===== config.mk =====
export PLATFORM = ihp-sg13g2
export DESIGN_NAME = stopwatch_ctrl
export DESIGN_NICKNAME = d
export VERILOG_FILES = /design/src/rtl/stopwatch_ctrl.sv
export SDC_FILE = /design/constraint.sdc
export NUM_CORES = 1
export LEC_CHECK = 0
export ABC_AREA = 1
export ABC_CLOCK_PERIOD_IN_PS = 1700
export BUFFER_PORTS_ARGS = -buffer_cell sg13g2_buf_4
export CAP_MARGIN = 20
export CORE_MARGIN = 20
export CORE_UTILIZATION = 35
export CTS_CLUSTER_SIZE = 6
export DETAILED_ROUTE_END_ITERATION = 8
export PLACE_DENSITY = 0.53
export SYNTH_ARGS = -nofsm -noshare
export SYNTH_HDL_FRONTEND = slang
export SYNTH_SLANG_ARGS = --single-unit

===== constraint.sdc =====
create_clock -name clk -period 1.7 [get_ports clk]
set_input_delay 0.34 -clock clk [delete_from_list [all_inputs] [get_ports clk]]
set_output_delay 0.34 -clock clk [all_outputs]
set_load 0.02 [all_outputs]

===== src/rtl/stopwatch_ctrl.sv =====
// Stopwatch control front-end: key synchronisation and debounce, press-event
// generation, start/pause/lap/reset state machine, centisecond prescaler.
// The downstream counter increments on tick, clears on cnt_clr, and the
// display shows the latched lap value while disp_hold is high.
module stopwatch_ctrl #(
    parameter int DIV = 500000,   // clk cycles per tick, >= 2
    parameter int DEB = 1000000   // stable cycles to accept a key level, >= 1
) (
    input  logic       clk,
    input  logic       clr,
    input  logic       pow,
    input  logic       key_str,
    input  logic       key_pas,
    input  logic       key_lap,
    output logic       tick,
    output logic       cnt_clr,
    output logic       disp_hold,
    output logic [1:0] state,
    output logic       run_led
);

    localparam int PW = (DIV > 1) ? $clog2(DIV) : 1;
    localparam int DW = (DEB > 1) ? $clog2(DEB) : 1;
    localparam logic [PW-1:0] PS_LAST = PW'(DIV - 1);
    localparam logic [DW-1:0] DB_LAST = DW'(DEB - 1);

    // Key bit positions inside the per-key vectors below.
    localparam int K_STR = 0;
    localparam int K_PAS = 1;
    localparam int K_LAP = 2;

    typedef enum logic [1:0] {
        IDLE  = 2'b00,
        RUN   = 2'b01,
        LAP   = 2'b10,
        PAUSE = 2'b11
    } state_t;

    typedef enum logic [1:0] {
        EV_NONE,
        EV_STR,
        EV_PAS,
        EV_LAP
    } event_t;

    state_t        st;
    event_t        ev;
    logic [2:0]    key_raw;
    logic [2:0]    sync1;
    logic [2:0]    sync2;
    logic [2:0]    deb;
    logic [2:0]    deb_d;
    logic [2:0]    press;
    logic [DW-1:0] deb_cnt [3];
    logic [PW-1:0] presc;
    logic          running;

    assign key_raw = {key_lap, key_pas, key_str};
    assign running = (st == RUN) || (st == LAP);

    // Synchronise the keys, debounce each one and register its press pulse.
    always_ff @(posedge clk or negedge clr) begin
        if (!clr) begin
            sync1 <= '1;
            sync2 <= '1;
            deb   <= '1;
            deb_d <= '1;
            press <= '0;
            for (int i = 0; i < 3; i++) begin
                deb_cnt[i] <= '0;
            end
        end else begin
            // NOTE: non-blocking assignments here so every flop samples the
            // pre-edge value of its neighbour; blocking would collapse the
            // two synchroniser stages into one.
            sync1 <= key_raw;
            sync2 <= sync1;
            deb_d <= deb;
            press <= deb_d & ~deb;
            for (int i = 0; i < 3; i++) begin
                if (sync2[i] == deb[i]) begin
                    deb_cnt[i] <= '0;
                end else if (deb_cnt[i] == DB_LAST) begin
                    deb[i]     <= sync2[i];
                    deb_cnt[i] <= '0;
                end else begin
                    deb_cnt[i] <= deb_cnt[i] + DW'(1);
                end
            end
        end
    end

    // Pick the single press event acted on this cycle: pas > str > lap.
    always_comb begin
        // NOTE: default first so no path through the ifs leaves ev unassigned,
        // which would otherwise infer a latch.
        ev = EV_NONE;
        if (pow) begin
            if (press[K_PAS])      ev = EV_PAS;
            else if (press[K_STR]) ev = EV_STR;
            else if (press[K_LAP]) ev = EV_LAP;
        end
    end

    // Start/pause/lap/reset state machine with registered side outputs.
    always_ff @(posedge clk or negedge clr) begin
        if (!clr) begin
            st        <= IDLE;
            cnt_clr   <= 1'b0;
            disp_hold <= 1'b0;
        end else begin
            cnt_clr <= 1'b0;
            if (!pow) begin
                st        <= IDLE;
                disp_hold <= 1'b0;
            end else begin
                case (st)
                    IDLE: begin
                        if (ev == EV_STR)      st <= RUN;
                        else if (ev == EV_LAP) cnt_clr <= 1'b1;
                    end
                    RUN: begin
                        if (ev == EV_PAS) begin
                            st <= PAUSE;
                        end else if (ev == EV_LAP) begin
                            st        <= LAP;
                            disp_hold <= 1'b1;
                        end
                    end
                    LAP: begin
                        if (ev == EV_LAP) begin
                            st        <= RUN;
                            disp_hold <= 1'b0;
                        end else if (ev == EV_PAS) begin
                            st        <= PAUSE;
                            disp_hold <= 1'b0;
                        end
                    end
                    PAUSE: begin
                        if (ev == EV_STR) begin
                            st <= RUN;
                        end else if (ev == EV_LAP) begin
                            st      <= IDLE;
                            cnt_clr <= 1'b1;
                        end
                    end
                    default: st <= IDLE;
                endcase
            end
        end
    end

    // Prescaler: counts while running, holds in PAUSE, cleared in IDLE.
    always_ff @(posedge clk or negedge clr) begin
        if (!clr) begin
            presc <= '0;
        end else if (running) begin
            presc <= (presc == PS_LAST) ? '0 : presc + PW'(1);
        end else if (st == IDLE || cnt_clr) begin
            presc <= '0;
        end
    end

    assign tick    = running && (presc == PS_LAST);
    assign run_led = running;
    assign state   = st;

endmodule


==> out/metrics.csv, run 1 <==
metric;value;unit
drt-vias-per-instance;5.54;
holdPathStages;2;
overflow;0;
cp_num_buf_inv;9;
p_switching;1.09;mW
ioPinCount;12;
core;0.0226;mm2
nets;648;
start_util;0.365;
leakagePower;837;nW
worstSetupPathType;reg2reg;
antenna_left;0;
hp-class;in2reg;
syn-cell-area;0.00824;mm2
wl_metal2;6.83;mm
startpoint;deb_cnt[20];
grt_usage;0.0451;
cts_sinks;98;
grt_max_degree;17;
die_h;193;um
drv_slew;0;
timing.final.crit_share;1.01;
cts_tree;done;
drive_above_1_share;0.125;
fin_util;0.442;
grt_first_pass_wirelength;19.6;mm
tightestPinTransition;249;ps
fin_cells;654;
drtIter0Drc;147;
htree_levels;4;
critPathMostFrequentCell;buf_1;
status;finished with violations;
hold_violations;0;
post-route-min-period;1720;ps
first_pass_iters;4;
ys_ff_latch;98;
slew_headroom;0.901;
ctsLongestPathBuffers;2;
fill_cells;1368;
synth_most_common_cell;dfrbpq_1;
path_depth;18;
synth_top_area_frac;0.583;
p_int;4.84;mW
cpMaxStageDelayCell;dfrbpq_2;
vias;3623;
wl_per_cell;19.2;um
drv_fanout;1;
hpwl;8.63;mm
swShare;0.184;
crit-reg2reg-launch;deb_cnt[20];
setup_viol;2;
crit_family;simple AND/OR/NAND/NOR gates;
port_buffers;11;
power_frac_comb;0.088;
holdCritStartpoint;key_pas;
grt_pass1_vias;3452;
max_freq;580;MHz
cp-end-kind;flip-flop;
clock_latency;300;ps
ys_top_cells_by_count;98 x dfrbpq_1, 89 x inv_1, 85 x nor2_1;
required;1860;ps
routed_wl;12.5;mm
area_growth;21.2;%
worstPathArrival;1890;ps
place.gp.congestion;0.471;
fin_worst_skew;11.9;ps
p_seq_frac;0.551;
cap_violations;0;
crit_fanout;4;
syn_nets;522;
path_cells;nand3_1 > nor3_2 > nand2_2 > nor2b_2 > nand2_2 > nor2_2 > nand2_2 > buf_1 > buf_1 > buf_1 > buf_1 > buf_1 > buf_1 > buf_1 > buf_1 > inv_1 > nor2_1 > nor3_1;
rsz0062_at_grt;yes;
critical_path.max_stage_delay;190;ps
yosysSeqAreaShare;0.583;
finalSetupTns;-41.4;ps
routed-wl-metal4;246;um
placedCellCount;560;
yosys.area.top_type;dfrbpq_1;
die_w;193;um
synth_top_cells_by_area;dfrbpq_1 58%, nor2_1 7.5%, inv_1 5.9%;
yosys_warnings;1;
violations;max-fanout violations, negative setup slack;
drc;0;
start_kind;flip-flop;
avgSynthCellArea;16.0;um2
power.share.clock;0.360;
diodes;0;
cts-root-buf;buf_8;
clkSlewWorstSetupHoldPaths;30;ps
worstRegToRegCells;18;
taps;0;
ys.flop_type;dfrbpq_1;
dieArea;0.0374;mm2
peakVddDrop;14.1;mV
fin_ws;-23.1;ps
power;5.93;mW
cts_buffers;17;
synth.distinct_cells;25;
syn_inst;516;
fp-row-count;39;
antenna_found_initial;0;
wl_metal3;5.47;mm
powerDensity;594;mW/mm2
-- stage by stage --
step | setup slack [ps] | hold slack [ps] | instance area [um2]
after floorplan | 141 | 184 | 8240
after global placement | 111 | 193 | 8640
after detailed placement | 57.8 | 191 | 8640
after CTS | 36.2 | 154 | 9470
after global routing | -172 | 149 | 9980
final | -23.1 | 170 | 9980
-- metal layers --
layer	GRT usage	part of all wire
Metal5	0	0
Metal3	0.0751	0.44
Metal2	0.109	0.54
Metal4	0	0.020
-- layout by cell type (no fill, tap or decap), types with 6 or more instances in the layout --
cell,count
dfrbpq_2,9
nor3_1,52
nor3_2,9
nand4_1,10
nand2_1,49
nor2_2,6
nor4_1,8
nand3_1,29
a21oi_1,10
buf_4,11
buf_1,97
nand2_2,12
buf_16,16
nor2b_2,8
o21ai_1,21
inv_1,101
dfrbpq_1,89
nor2_1,82
-- flip-flops by register name, indices dropped and copies added (netlist names) --
name / count
sync2: 3
deb: 3
presc: 19
deb_cnt: 60
disp_hold: 1
state: 2
cnt_clr: 1
deb_d: 3
press: 3
sync1: 3
-- final timing paths --
check,endpoint,slack (ps)
max in group asynchronous,presc[15],950
min,sync1[1],170
max,deb_cnt[30],-20
max reg2reg,deb_cnt[30],-20
min reg2reg,sync2[2],200
min in group asynchronous,deb_cnt[55],270
-- kinds of logic (layout without fill, tap and decap cells) --
family	count (synthesis)	after routing	synth area share
muxes	3	3	0.00661
xor gates and xnor gates	4	4	0.00705
DFF	98	98	0.583
AOI/OAI and AO/OA	35	35	0.0399
buffers and inverters	95	233	0.0641
and+or+nand+nor	281	281	0.300
-- area by class of cell --
type / count / area, um2 / area share
sequential: 98 / 4820 / 0.483
timing repair buffer: 113 / 909 / 0.0911
clock buffer: 17 / 749 / 0.0751
clock inverter: 14 / 76.2 / 0.00763
multi-input combinational: 323 / 2940 / 0.295
inverter: 89 / 488 / 0.0489
-- power groups by stage --
| stage | clock (mW) | combinational, mW | sequential, mW |
|---|---|---|---|
| floorplan | 0 | 0.297 | 3.30 |
| detailed placement | 0 | 0.505 | 3.29 |
| finish | 2.14 | 0.524 | 3.27 |
| global route | 2.28 | 0.589 | 3.28 |
| global placement | 0 | 0.495 | 3.29 |
| CTS | 2.19 | 0.508 | 3.27 |
-- what timing repair did --
item | in CTS | in global routing
endpoints found under the setup margin | 0 | 20
gates resized for setup | 0 | 23
hold buffers | 0 | 0
setup buffers | 0 | 63
No activity file was read; power rests on OpenSTA's default activity.
==> run 2: changes to the inputs <==
--- a/config.mk
+++ b/config.mk
@@ -13,7 +13,7 @@
 export CORE_UTILIZATION = 35
 export CTS_CLUSTER_SIZE = 6
 export DETAILED_ROUTE_END_ITERATION = 8
-export PLACE_DENSITY = 0.53
+export RECOVER_POWER = 100
 export SYNTH_ARGS = -nofsm -noshare
 export SYNTH_HDL_FRONTEND = slang
 export SYNTH_SLANG_ARGS = --single-unit
==> run 2 against run 1 <==
- the flow finishes with violations (max-fanout violations)
- clock power hardly changed
- combinational power decreased by 6.5%
- die area unchanged
- critical path depth down 3
- sequential power is essentially flat
- design area shrank 2.1%
- utilization down 0.91 points
- total power is 0.94% lower
- sequential share of layout area is 0.97 points higher
- cell count fell by 3.8%
- wire length is 6.4% lower
- largest cell class unchanged
==> out/metrics.csv, run 2 (synthesis results as in run 1) <==
metric;value;unit
core;0.0226;mm2
rsz0062_at_grt;yes;
max_freq;605;MHz
diodes;0;
drv_slew;0;
cp_num_buf_inv;1;
finalSetupTns;0;ps
leakagePower;855;nW
cpMaxStageDelayCell;dfrbpq_2;
highest_layer;Metal4;
swShare;0.179;
ctsLongestPathBuffers;2;
area_growth;18.7;%
cts_buffers;17;
pre_cts_slack;-24.0;ps
placedCellCount;561;
drv_fanout;1;
p_int;4.82;mW
power;5.88;mW
p_seq_frac;0.557;
grt_first_pass_wirelength;19.3;mm
regMostFlops;deb_cnt;
fin_cells;629;
largestRegisters;deb_cnt (60), presc (19);
drive_above_1_share;0.111;
slew_headroom;0.904;
dieArea;0.0374;mm2
grt_max_degree;17;
wl_metal2;6.38;mm
crit_family;simple AND/OR/NAND/NOR gates;
drt-vias-per-instance;5.70;
vias;3583;
clkSlewWorstSetupHoldPaths;30;ps
start_kind;flip-flop;
cts-root-buf;buf_8;
hp-class;reg2reg;
worstSetupPathType;reg2reg;
holdWs;193;ps
setup_viol;0;
tightestPinTransition;241;ps
largest_register_ff_count;60;
power.share.clock;0.360;
wl_per_cell;18.7;um
placed_cell_area;0.00865;mm2
final_area;0.00978;mm2
hpwl;8.22;mm
layout_commonest_cell;inv_1;
drc;0;
hold_violations;0;
powerDensity;601;mW/mm2
htree_levels;4;
port_buffers;11;
cp-end-kind;flip-flop;
wl_metal3;5.04;mm
cts_sinks;98;
die_w;193;um
ioPinCount;12;
worstPathArrival;1830;ps
cts_tree;done;
cap_violations;0;
crit_fanout;4;
power_frac_comb;0.083;
start_util;0.365;
grt_usage;0.0432;
overflow;0;
fp-row-count;39;
path_cells;nand3_1 > nor2b_2 > nand2_2 > nor2b_2 > nand3_1 > nor2b_2 > nand2_2 > nor2b_2 > nand2_2 > nor3_2 > buf_2 > nand4_1 > nand2_1 > nand2_2 > nor2_2;
first_pass_iters;4;
taps;0;
fin_ws;47.3;ps
clock_latency;300;ps
fin_worst_skew;4.41;ps
grt_pass1_vias;3517;
post-route-min-period;1650;ps
peakVddDrop;6.16;mV
routed-wl-metal4;318;um
p_switching;1.05;mW
drtIter0Drc;181;
routed_wl;11.7;mm
critical_path.max_stage_delay;190;ps
layout_common_cells;101 x inv_1, 91 x dfrbpq_1, 82 x nor2_1;
antenna_found_initial;0;
fin_util;0.433;
hold_buffers;0;
antenna_left;0;
violations;max-fanout violations;
status;finished with violations;
place.gp.congestion;0.469;
timing.final.crit_share;0.972;
required;1870;ps
nets;623;
die_h;193;um
==> run 2: cell types whose count changed in the layout (fill, tap and decap cells not counted), sizes merged <==
cell         previous run  this run
dlygate4sd2             0         3
buf                   130       102
==> run 2: area by class of cell <==
cell class | count | area [um2]
Timing Repair Buffer | 88 | 699
Clock buffer | 17 | 749
Fill cell | 1339 | 12800
Inverter | 89 | 488
Sequential cell | 98 | 4810
Clock inverter | 14 | 76.2
Multi-Input combinational cell | 323 | 2950
==> run 2: path summary, 6_finish.rpt <==
kind,start,endpoint,slack [ps],cells after the start
worst min register to register,sync1[2],sync2[2],190,0
worst max-delay path,deb_cnt[40],deb_cnt[58],50,15
max in group asynchronous,clr,deb_cnt[50],820,3
worst min-delay path,sync1[2],sync2[2],190,0
worst max register to register,deb_cnt[40],deb_cnt[58],50,15
min in group asynchronous,clr,press[0],370,1
==> run 2: worst reg2reg max path, stage by stage (launching register included) <==
cell      delay [ps]
dfrbpq_2         190
nand3_1          120
nor2b_2          100
nand2_2           70
nor2b_2           60
nand3_1          110
nor2b_2          100
nand2_2           70
nor2b_2           80
nand2_2           80
nor3_2           150
buf_2            120
nand4_1          110
nand2_1           90
nand2_2           60
nor2_2            40
==> run 2: what timing repair did <==
action / CTS / global route
resized for setup: 1 / 19
gates cloned: 0 / 0
setup endpoints to repair: 2 / 18
setup buffers: 4 / 34
pin swaps: 4 / 19
==> run 2: metal layers <==
layer,vias up,GRT usage
Metal1,1965,-
Metal2,1554,0.105
Metal3,64,0.0719
Metal4,0,0
Metal5,-,0
==> run 2: power by group through the flow <==
stage | Sequential [mW] | Combinational [mW] | Clock (mW)
after floorplan | 3.30 | 0.297 | 0
after global placement | 3.29 | 0.487 | 0
after detailed placement | 3.30 | 0.499 | 0
after CTS | 3.27 | 0.501 | 2.16
after global routing | 3.28 | 0.557 | 2.26
final | 3.27 | 0.490 | 2.11
